<file path="config.mk">
export PLATFORM = asap7
export DESIGN_NAME = pc_seq_ctrl
export DESIGN_NICKNAME = d
export VERILOG_FILES = /design/src/rtl/pc_seq_ctrl_pkg.sv /design/src/rtl/seq_cycle_counter.sv /design/src/rtl/pc_seq_ctrl.sv
export SDC_FILE = /design/constraint.sdc
export NUM_CORES = 1
export LEC_CHECK = 0
export BUFFER_PORTS_ARGS = -buffer_cell BUFx2_ASAP7_75t_R
export CORE_MARGIN = 1
export CORE_UTILIZATION = 45
export CORNER = TC
export CTS_BUF_LIST = BUFx2_ASAP7_75t_R BUFx4_ASAP7_75t_R BUFx8_ASAP7_75t_R
export DETAILED_ROUTE_END_ITERATION = 16
export PLACE_DENSITY = 0.64
export SLEW_MARGIN = 20
export SYNTH_ARGS = -nofsm -noshare
export SYNTH_HDL_FRONTEND = slang
export SYNTH_SLANG_ARGS = --single-unit
</file>
<file path="constraint.sdc">
# times in ps, capacitances in fF
create_clock -name clk -period 460 [get_ports clk]
set_input_delay 92 -clock clk [delete_from_list [all_inputs] [get_ports clk]]
set_output_delay 92 -clock clk [all_outputs]
set_load 0.5 [all_outputs]
</file>
<file path="src/rtl/pc_seq_ctrl_pkg.sv">
// rtl/pc_seq_ctrl_pkg.sv - shared CPU control constants, state encoding and strobe bundle
package pc_seq_ctrl_pkg;

  typedef enum logic [2:0] {
    ST_RESET  = 3'd0,
    ST_FETCH  = 3'd1,
    ST_DECODE = 3'd2,
    ST_BRANCH = 3'd3,
    ST_JUMP   = 3'd4,
    ST_EXEC   = 3'd5,
    ST_EXCEPT = 3'd6
  } state_t;

  localparam logic [1:0] PCSRC_PC4    = 2'b00;
  localparam logic [1:0] PCSRC_BRANCH = 2'b01;
  localparam logic [1:0] PCSRC_JUMP   = 2'b10;
  localparam logic [1:0] PCSRC_EXC    = 2'b11;

  localparam logic [1:0] CAUSE_INVALID = 2'b00;
  localparam logic [1:0] CAUSE_OVF     = 2'b01;
  localparam logic [1:0] CAUSE_TIMEOUT = 2'b10;

  localparam logic [1:0] ALUOP_ADD = 2'b00;
  localparam logic [1:0] ALUOP_SUB = 2'b01;

  localparam logic [1:0] ALUB_REG    = 2'b00;
  localparam logic [1:0] ALUB_FOUR   = 2'b01;
  localparam logic [1:0] ALUB_OFFSET = 2'b11;

  localparam logic [5:0] OP_RTYPE = 6'h00;
  localparam logic [5:0] OP_J     = 6'h02;
  localparam logic [5:0] OP_JAL   = 6'h03;
  localparam logic [5:0] OP_BEQ   = 6'h04;
  localparam logic [5:0] OP_BNE   = 6'h05;
  localparam logic [5:0] OP_ADDI  = 6'h08;
  localparam logic [5:0] OP_LUI   = 6'h0F;
  localparam logic [5:0] OP_LW    = 6'h23;
  localparam logic [5:0] OP_SW    = 6'h2B;

  // Registered per-state strobes; the fetch-complete and branch-taken terms are overlaid in the top.
  typedef struct packed {
    logic [1:0] pc_source;
    logic       pc_write;
    logic       mem_read;
    logic       iord;
    logic       link_write;
    logic       epc_write;
    logic       alu_src_a;
    logic [1:0] alu_src_b;
    logic [1:0] alu_op;
  } ctrl_t;

  localparam ctrl_t CTRL_IDLE = '0;

  // Where DECODE sends each opcode; anything unrecognised raises an invalid-opcode exception.
  function automatic state_t decode_target(input logic [5:0] op);
    case (op)
      OP_BEQ, OP_BNE:                              return ST_BRANCH;
      OP_J, OP_JAL:                                return ST_JUMP;
      OP_RTYPE, OP_ADDI, OP_LW, OP_SW, OP_LUI:     return ST_EXEC;
      default:                                     return ST_EXCEPT;
    endcase
  endfunction

endpackage

</file>
<file path="src/rtl/seq_cycle_counter.sv">
// rtl/seq_cycle_counter.sv - loadable down-counter with terminal flag for sequencer waits
module seq_cycle_counter #(
  parameter int W = 8
) (
  input  logic         clk,
  input  logic         reset_n,
  input  logic         load,
  input  logic [W-1:0] load_value,
  input  logic         dec,
  output logic         terminal
);

  logic [W-1:0] count;

  // Load wins over decrement; the count parks at zero once terminal.
  always_ff @(posedge clk) begin
    if (!reset_n) begin
      count <= '0;
    end else if (load) begin
      count <= load_value;
    end else if (dec && !terminal) begin
      count <= count - W'(1);
    end
  end

  assign terminal = (count == '0);

endmodule

</file>
<file path="src/rtl/pc_seq_ctrl.sv">
// rtl/pc_seq_ctrl.sv - multicycle CPU PC sequencing control FSM
module pc_seq_ctrl
  import pc_seq_ctrl_pkg::*;
#(
  parameter int MEM_WAIT   = 2,
  parameter int EX_TIMEOUT = 15
) (
  input  logic       clk,
  input  logic       reset_n,
  input  logic [5:0] opcode,
  input  logic       zero,
  input  logic       overflow,
  input  logic       ex_done,
  output logic [1:0] pc_source,
  output logic       pc_write,
  output logic       ir_write,
  output logic       mem_read,
  output logic       iord,
  output logic       link_write,
  output logic       epc_write,
  output logic       alu_src_a,
  output logic [1:0] alu_src_b,
  output logic [1:0] alu_op,
  output logic [1:0] cause
);

  state_t     state;
  state_t     nxt;
  logic [1:0] cause_q;
  logic [1:0] cause_nxt;
  ctrl_t      ctrl_q;
  ctrl_t      ctrl_nxt;

  logic wait_term;
  logic exec_term;
  logic fetch_last;
  logic branch_taken;

  // Each counter is loaded on the edge that enters its state, so the first cycle already sees the full count.
  seq_cycle_counter #(.W(3)) u_wait_cnt (
    .clk        (clk),
    .reset_n    (reset_n),
    .load       ((nxt == ST_FETCH) && (state != ST_FETCH)),
    .load_value (3'(MEM_WAIT)),
    .dec        (state == ST_FETCH),
    .terminal   (wait_term)
  );

  // Loaded with EX_TIMEOUT-1 so terminal coincides with the EX_TIMEOUT-th EXEC cycle.
  seq_cycle_counter #(.W(8)) u_exec_cnt (
    .clk        (clk),
    .reset_n    (reset_n),
    .load       ((nxt == ST_EXEC) && (state != ST_EXEC)),
    .load_value (8'(EX_TIMEOUT - 1)),
    .dec        (state == ST_EXEC),
    .terminal   (exec_term)
  );

  // Next-state and exception cause; ex_done takes priority over a simultaneous timeout.
  always_comb begin
    nxt       = state;
    cause_nxt = cause_q;
    case (state)
      ST_RESET:  nxt = ST_FETCH;
      ST_FETCH:  if (wait_term) nxt = ST_DECODE;
      ST_DECODE: begin
        nxt = decode_target(opcode);
        if (nxt == ST_EXCEPT) cause_nxt = CAUSE_INVALID;
      end
      ST_BRANCH, ST_JUMP, ST_EXCEPT: nxt = ST_FETCH;
      ST_EXEC: begin
        if (ex_done) begin
          if (overflow) begin
            nxt       = ST_EXCEPT;
            cause_nxt = CAUSE_OVF;
          end else begin
            nxt = ST_FETCH;
          end
        end else if (exec_term) begin
          nxt       = ST_EXCEPT;
          cause_nxt = CAUSE_TIMEOUT;
        end
      end
      default:   nxt = ST_RESET;
    endcase
  end

  // Strobes for the state being entered, so they are registered alongside the state.
  always_comb begin
    ctrl_nxt = CTRL_IDLE;
    case (nxt)
      ST_FETCH: begin
        ctrl_nxt.mem_read = 1'b1;
        ctrl_nxt.iord     = 1'b0;
      end
      ST_DECODE: begin
        ctrl_nxt.alu_src_a = 1'b0;
        ctrl_nxt.alu_src_b = ALUB_OFFSET;
        ctrl_nxt.alu_op    = ALUOP_ADD;
      end
      ST_BRANCH: begin
        ctrl_nxt.alu_src_a = 1'b1;
        ctrl_nxt.alu_src_b = ALUB_REG;
        ctrl_nxt.alu_op    = ALUOP_SUB;
        ctrl_nxt.pc_source = PCSRC_BRANCH;
      end
      ST_JUMP: begin
        ctrl_nxt.pc_source  = PCSRC_JUMP;
        ctrl_nxt.pc_write   = 1'b1;
        ctrl_nxt.link_write = (opcode == OP_JAL);
      end
      ST_EXCEPT: begin
        ctrl_nxt.epc_write = 1'b1;
        ctrl_nxt.pc_write  = 1'b1;
        ctrl_nxt.pc_source = PCSRC_EXC;
      end
      default: ctrl_nxt = CTRL_IDLE;
    endcase
  end

  // State, cause and strobe registers; reset aborts whatever phase is in progress.
  always_ff @(posedge clk) begin
    if (!reset_n) begin
      state   <= ST_RESET;
      cause_q <= 2'b00;
      ctrl_q  <= CTRL_IDLE;
    end else begin
      state   <= nxt;
      cause_q <= cause_nxt;
      ctrl_q  <= ctrl_nxt;
    end
  end

  // The last fetch cycle latches the IR and advances PC by 4 (PC source and ALU add are already 0).
  assign fetch_last   = (state == ST_FETCH) && wait_term;
  assign branch_taken = (state == ST_BRANCH) && ((opcode == OP_BNE) ? ~zero : zero);

  assign pc_source  = ctrl_q.pc_source;
  assign pc_write   = ctrl_q.pc_write | fetch_last | branch_taken;
  assign ir_write   = fetch_last;
  assign mem_read   = ctrl_q.mem_read;
  assign iord       = ctrl_q.iord;
  assign link_write = ctrl_q.link_write;
  assign epc_write  = ctrl_q.epc_write;
  assign alu_src_a  = ctrl_q.alu_src_a;
  assign alu_src_b  = ctrl_q.alu_src_b | (fetch_last ? ALUB_FOUR : ALUB_REG);
  assign alu_op     = ctrl_q.alu_op;
  assign cause      = cause_q;

endmodule

</file>
==> results of run 1 <==
area by class of cell:
class	count	share of cell area, %
well taps	46	6.14
clock buffers	4	1.80
tie cells	2	0.401
multi-input cells	91	46.4
inverters	27	5.54
flip-flops and latches	24	32.0
repair buffers	23	7.68
state kept, by name (all words and copies together), names as in the netlist:
| signal | flops |
|---|---|
| pc_source | 2 |
| u_wait_cnt.count | 3 |
| link_write | 1 |
| state | 3 |
| alu_op | 1 |
| mem_read | 1 |
| ctrl_q | 2 |
| epc_write | 1 |
| cause | 2 |
| u_exec_cnt.count | 8 |
critical path, cell delays in order, from the launching register on:
cell and delay, ps:
DFFHQNx1 81, INVx2 21, AND3x2 40, AND2x2 30, NAND2x1 14, OA211x2 39, INVx1 9, BUFx2 17
routing by layer:
layer	vias up	wire length (µm)	share of wire, %	global-route usage [%]
M1	541	-	-	-
M2	675	129	39	11.7
M3	50	162	48	12.4
M4	15	26	7.8	2.36
M5	0	16	4.8	2.48
M6	0	0	0	0
M7	-	0	0	0
kinds of logic after synthesis:
group | Yosys count | share of synthesized area, %
DFF | 24 | 36.4
and+or+nand+nor | 55 | 28.9
AOI/OAI and AO/OA | 30 | 18.9
other | 1 | 0.228
xor gates and xnor gates | 6 | 5.01
buffers and inverters | 37 | 10.6
power by group through the flow:
stage / clock network, mW / registers [mW] / logic (mW)
floorplan: 0 / 0.0754 / 0.0453
global placement: 0 / 0.0769 / 0.0510
detailed placement: 0 / 0.0770 / 0.0518
CTS: 0.0334 / 0.0740 / 0.0519
global route: 0.0351 / 0.0744 / 0.0540
finish: 0.0330 / 0.0741 / 0.0514
layout by cell type, fill, tap and decap left out, types with 6 or more instances in the layout:
cell / Yosys / routed
BUFx2: 8 / 26
AND4x1: 9 / 9
DFFHQNx1: 24 / 24
OA211x2: 6 / 6
XNOR2x2: 6 / 6
OA21x2: 11 / 11
INVx1: 25 / 25
AND2x2: 11 / 11
AND3x1: 12 / 12
cell usage after synthesis (2+ instances only):
cell / number
AND2x2: 11
AND3x1: 12
AND4x1: 9
AO21x1: 2
AOI21x1: 4
BUFx2: 8
DFFHQNx1: 24
INVx1: 25
INVx2: 2
NAND2x1: 5
NOR2x1: 5
NOR3x1: 2
OA211x2: 6
OA21x2: 11
OAI21x1: 2
OR2x2: 2
OR3x1: 3
XNOR2x2: 6
through the flow:
stage	hold slack, ps	worst slack, ps
5_1_grt	62.6	55.4
3_5_place_dp	63.1	75.2
3_3_place_gp	61.9	76.2
6_report	61.6	68.0
4_1_cts	62.0	67.3
2_1_floorplan	59.5	116
worst paths after layout:
path	start	endpoint	slack (ps)	depth (start not counted)
setup reg to reg	u_exec_cnt.count[1]	link_write	151	6
hold reg to reg	u_exec_cnt.count[7]	u_exec_cnt.count[7]	62	2
hold / removal	u_exec_cnt.count[7]	u_exec_cnt.count[7]	62	2
setup / recovery	state[0]	pc_write	68	7
==> impl_metrics.toml, run 1 <==
[status]
status = "completed"

[clocking]
clkTransAtPathRegs_ps = 40
cts_sinks = 24
postCtsSetupBuffers = 0
clk_path_buf_depth = 2
hold_buffers = 0
cts.repair.resized = 0
numCtsBuffers = 3
clock_latency_ps = 50
cts_tree = "done"
htreeDepth = 1
root_buffer = "BUFx2"

[finish]
regArea_um2 = 7.00
stdcell_count = 217
multi_input_area_um2 = 10.1
fin_nets = 183
drive_above_1_share_pct = 42.7
syn2layout_area_growth_pct = 13.7
n_fill_cell = 228
diodes = 0
design_area_um2 = 21.8
post-route-util_pct = 54.3

[logic_synthesis]
synthArstFlopShare_pct = 0
ys_types = 32
ys.flop_type = "DFFHQNx1"
netlist_area_um2 = 19.2
syn_avg_cell_area_um2 = 0.126
syn_inst = 153
synth_top_area_share_pct = 36.4
ys_top_cells_by_area = "DFFHQNx1 (36%), OA21x2 (5.8%), INVx1 (5.7%)"
synth_top_area_cell = "DFFHQNx1"
yosysSeqAreaShare_pct = 36.4
ys_ff_latch = 24
ys_warn_count = 1

[floorplan]
design.core.area_um2 = 40.2
ios = 26
die_area_um2 = 72.8
fp-row-count = 23
die_w_um = 8.53
die_h_um = 8.53
start_util_pct = 47.7

[hold_path]
holdCritPathClass = "reg -> reg"

[place]
dp.cells = 213
placed_area_um2 = 21.4
gp_congestion = 0.482
port_buffers = 23
dp_hpwl_um = 265

[sta]
maxSlewHeadroom_pct = 73.2
fin_crit_sh_pct = 85.2
setup_viol = 0
slew_violations = 0
max_slew.worst_pin.slew_ps = 85.8
rsz0062_at_grt = "no"
skew_ps = 4.75
fmax_mhz = 2550
tns_ps = 0
final-hold-violation-count = 0
min_period_ps = 392

[power]
peakVddDrop_mv = 1.99
power_frac_seq_pct = 46.8
power.leakage_nw = 19.9
power.density_cell_area_mw_per_mm2 = 7260
power_frac_clock_pct = 20.8
power.internal_mw = 0.108
combinationalPowerShare_pct = 32.4
finalPower_mw = 0.158
switching_share_pct = 31.9
p_sw_mw = 0.0506

[drt]
routed_wl_um = 335
route.antenna.remaining_nets = 0
num_vias = 1281
post_drt_wl_per_cell_um = 1.54
vias_per_cell = 5.90
drt_first_iter_violations = 26
post-route-drc-count = 0
first_pass_iters = 2

[worst_setup_path]
cp_max_fo = 6
critical_path_required_ps = 368
arrival_ps = 300
cp-start-kind = "flop"
end_kind = "output pin"
critPathKind = "reg -> out"

[global_route]
globalRouteTotalUtil_pct = 5.94
grt_pass1_wl_um = 526
grt_overflow_total = 0
grt_max_degree = 16
grt_pass1_vias = 1260

[run]
cap_violations = 0
Power figures use the tool's default switching activity.
==> inputs of run 2 (changes only) <==
==> constraint.sdc (replaced) <==
# times in ps, capacitances in fF
create_clock -name clk -period 477 [get_ports clk]
set_input_delay 95.4 -clock clk [delete_from_list [all_inputs] [get_ports clk]]
set_output_delay 95.4 -clock clk [all_outputs]
set_load 0.5 [all_outputs]
==> impl_metrics.toml, run 2 (synthesis results as in run 1) <==
[hold_path]
worst_hold_startpoint = "u_exec_cnt.count[7]"
holdCritPathClass = "reg -> reg"

[run]
cap_violations = 0

[sta]
setup_viol = 0
slew_violations = 0
min_period_ps = 395
fmax_mhz = 2530
tns_ps = 0
final-hold-violation-count = 0
fin_crit_sh_pct = 82.9
max_slew.worst_pin.slew_ps = 85.1
skew_ps = 4.23
hold_ws_ps = 62.2
maxSlewHeadroom_pct = 73.4
rsz0062_at_grt = "no"

[floorplan]
design.core.area_um2 = 40.2
start_util_pct = 47.7
fp-row-count = 23
ios = 26
die_area_um2 = 72.8
die_h_um = 8.53
die_w_um = 8.53

[clocking]
postCtsSetupBuffers = 0
htreeDepth = 1
cts_sinks = 24
clock_latency_ps = 49
root_buffer = "BUFx2"
cts.repair.resized = 0
cts_tree = "done"
hold_buffers = 0
clkTransAtPathRegs_ps = 39
numCtsBuffers = 3
clk_path_buf_depth = 2

[finish]
final_common_cell = "BUFx2"
top_register = "u_exec_cnt.count"
reg_top3 = "u_exec_cnt.count x8, state x3, u_wait_cnt.count x3"
fin_nets = 183
post-route-util_pct = 54.3
syn2layout_area_growth_pct = 13.7
diodes = 0
largest_reg_flops = 8
stdcell_count = 217
regArea_um2 = 7.00
multi_input_area_um2 = 10.1
final_cell_mix = "BUFx2 (26), INVx1 (25), DFFHQNx1 (24), AND3x1 (12)"
drive_above_1_share_pct = 42.7
n_fill_cell = 228

[worst_setup_path]
cp_slowest_cell = "DFFHQNx1"
critical_path_required_ps = 382
cp_num_buf_inv = 3
startpoint = "state[0]"
arrival_ps = 300
end_kind = "output pin"
cp-start-kind = "flop"
critPathKind = "reg -> out"
cp_max_fo = 6
r2r_start = "state[1]"
critPathTopFamily = "simple AND/OR/NAND/NOR gates"
slowest_delay_ps = 80
crit_chain = "INVx2 > AND3x2 > AND2x2 > NAND2x1 > OA211x2 > INVx1 > BUFx2"

[drt]
post_drt_wl_per_cell_um = 1.48
route.antenna.remaining_nets = 0
post-route-drc-count = 0
drt_first_iter_violations = 19
routed_wl_um = 322
first_pass_iters = 2
num_vias = 1281
vias_per_cell = 5.90

[place]
dp_hpwl_um = 258
dp.cells = 213
port_buffers = 23
gp_congestion = 0.482

[power]
power.leakage_nw = 19.9
peakVddDrop_mv = 2.09
power.density_cell_area_mw_per_mm2 = 6970

[status]
status = "completed"

[global_route]
grt_max_degree = 16
grt_pass1_vias = 1243
globalRouteTotalUtil_pct = 5.69
grt_pass1_wl_um = 516
grt_overflow_total = 0
==> run 2: cell counts in the layout (fill, tap and decap cells not counted) <==
Identical to the previous run, type by type.
==> run 2: worst paths after layout <==
kind,end,slack (ps),depth (start not counted)
setup / recovery,pc_write,82,7
hold / removal,u_exec_cnt.count[7],62,2
setup reg to reg,link_write,166,6
hold reg to reg,u_exec_cnt.count[7],62,2
==> run 2: worst min-delay path, cell delays in order (launching register included) <==
cell and delay [ps]:
DFFHQNx1 59, INVx1 9, AND3x1 15
==> run 2: layout make-up <==
class                           count  area share, %
Clock buffer                        4           1.80
Inverter                           27           5.54
Multi-Input combinational cell     91           46.4
Sequential cell                    24           32.0
Tap cell                           46           6.14
Tie cell                            2          0.401
Timing Repair Buffer               23           7.68
==> run 2: power breakdown <==
| part | leakage, nW | total [mW] | switching, mW | internal, mW |
|---|---|---|---|---|
| Clock | 0.443 | 0.0313 | 0.0177 | 0.0136 |
| Combinational | 14.1 | 0.0495 | 0.0254 | 0.0241 |
| Sequential | 5.29 | 0.0714 | 0.00501 | 0.0664 |
==> run 2: per-stage QoR <==
stage / area, µm² / power [mW] / setup slack [ps]
after global routing: 21.8 / 0.157 / 71.0
final: 21.8 / 0.152 / 81.8
after detailed placement: 21.4 / 0.124 / 85.0
after floorplan: 19.2 / 0.116 / 127
after global placement: 21.4 / 0.123 / 86.4
after CTS: 21.8 / 0.154 / 80.2
==> run 2: layer usage <==
metal	up-vias	global-route usage, %	wire [µm]
M3	56	11.2	150
M6	0	0	0
M5	0	2.17	17
M2	669	12.2	123
M4	15	2.19	30
M1	541	-	-
M7	-	0	0
==> inputs of run 3 (changes only) <==
==> constraint.sdc (replaced) <==
# times in ps, capacitances in fF
create_clock -name clk -period 400 [get_ports clk]
set_input_delay 80 -clock clk [delete_from_list [all_inputs] [get_ports clk]]
set_output_delay 80 -clock clk [all_outputs]
set_load 0.5 [all_outputs]
==> impl_metrics.toml, run 3 (synthesis results as in run 1) <==
[finish]
diodes = 0
n_fill_cell = 208
drive_above_1_share_pct = 42.7
multi_input_area_um2 = 10.1
reg_top3 = "u_exec_cnt.count x8, state x3, u_wait_cnt.count x3"
fin_nets = 183
design_area_um2 = 21.7
regArea_um2 = 7.00
largest_reg_flops = 8
final_common_cell = "BUFx2"
final_cell_mix = "BUFx2 (26), INVx1 (25), DFFHQNx1 (24), AND3x1 (12)"
top_register = "u_exec_cnt.count"
syn2layout_area_growth_pct = 13.2

[sta]
final-hold-violation-count = 0
timing.final.ws_setup_ps = 19.4
min_period_ps = 381
hold_ws_ps = 51.2
maxSlewHeadroom_pct = 72.5
max_slew.worst_pin.slew_ps = 88.1
setup_viol = 0
slew_violations = 0
fmax_mhz = 2630
rsz0062_at_grt = "no"
skew_ps = 4.72
fin_crit_sh_pct = 95.1
tns_ps = 0

[global_route]
globalRouteTotalUtil_pct = 5.82
grt_pass1_wl_um = 518
grt_max_degree = 16
grt_overflow_total = 0
grt_pass1_vias = 1221

[floorplan]
fp-row-count = 23
ios = 26
die_h_um = 8.53
die_w_um = 8.53
start_util_pct = 47.7
design.core.area_um2 = 40.2
die_area_um2 = 72.8

[power]
power.leakage_nw = 19.7
finalPower_mw = 0.175
peakVddDrop_mv = 2.63
power.density_cell_area_mw_per_mm2 = 8060

[hold_path]
worst_hold_startpoint = "opcode[0]"
holdCritPathClass = "in -> reg"

[drt]
first_pass_iters = 2
routed_wl_um = 321
drt_first_iter_violations = 21
post-route-drc-count = 0
vias_per_cell = 5.97
route.antenna.remaining_nets = 0
num_vias = 1295
post_drt_wl_per_cell_um = 1.48

[run]
cap_violations = 0

[clocking]
root_buffer = "BUFx2"
cts.repair.resized = 0
hold_buffers = 0
clock_latency_ps = 50
clkTransAtPathRegs_ps = 43
cts_tree = "done"
numCtsBuffers = 3
postCtsSetupBuffers = 0
htreeDepth = 1
cts_sinks = 24
clk_path_buf_depth = 2

[status]
status = "completed"

[worst_setup_path]
arrival_ps = 301
cp-start-kind = "flop"
critical_path_required_ps = 320
critPathKind = "reg -> out"
startpoint = "state[0]"
end_kind = "output pin"
reg2reg_slack_ps = 87
r2r_start = "u_exec_cnt.count[1]"
cp_max_fo = 6

[place]
port_buffers = 23
dp_hpwl_um = 257
placed_area_um2 = 21.4
gp_congestion = 0.482
post-place-ws_ps = 38.1
-- run 3: path summary, 6_finish.rpt --
check	depth (start not counted)	end
min	2	link_write
min reg2reg	2	u_exec_cnt.count[7]
max	7	pc_write
max reg2reg	6	link_write
-- run 3: area by class of cell --
type                    count  share of cell area (%)
tie cells                   2                   0.402
repair buffers             23                    7.71
well taps                  46                    6.17
flip-flops and latches     24                    32.2
clock buffers               3                    1.01
inverters                  27                    5.57
clock inverters             1                   0.335
multi-input cells          91                    46.6
-- run 3: where the power goes --
part	leakage [nW]	switching (mW)	internal [mW]	total, mW
clock network	0.281	0.0224	0.00889	0.0312
registers	5.29	0.00599	0.0792	0.0852
logic	14.1	0.0301	0.0287	0.0589
-- run 3: layer usage --
layer  up-vias  wire [µm]  GRT usage (%)
M1         541          -              -
M2         676        124           11.9
M3          63        147           11.6
M4          15         32           2.25
M5           0         17           2.73
M6           0          0              0
M7           -          0              0
-- run 3: worst max-delay path, stage by stage (launching register included) --
cell and delay, ps:
DFFHQNx1 81, INVx2 21, AND3x2 40, AND2x2 30, NAND2x1 14, OA211x2 38
INVx1 9, BUFx2 17
-- run 3: stage by stage --
| stage | util [%] | instances |
|---|---|---|
| after detailed placement | 53.3 | 213 |
| after floorplan | - | 154 |
| final | 54.0 | 217 |
| after global routing | 54.0 | 217 |
| after CTS | 54.0 | 217 |
| after global placement | 53.3 | 213 |
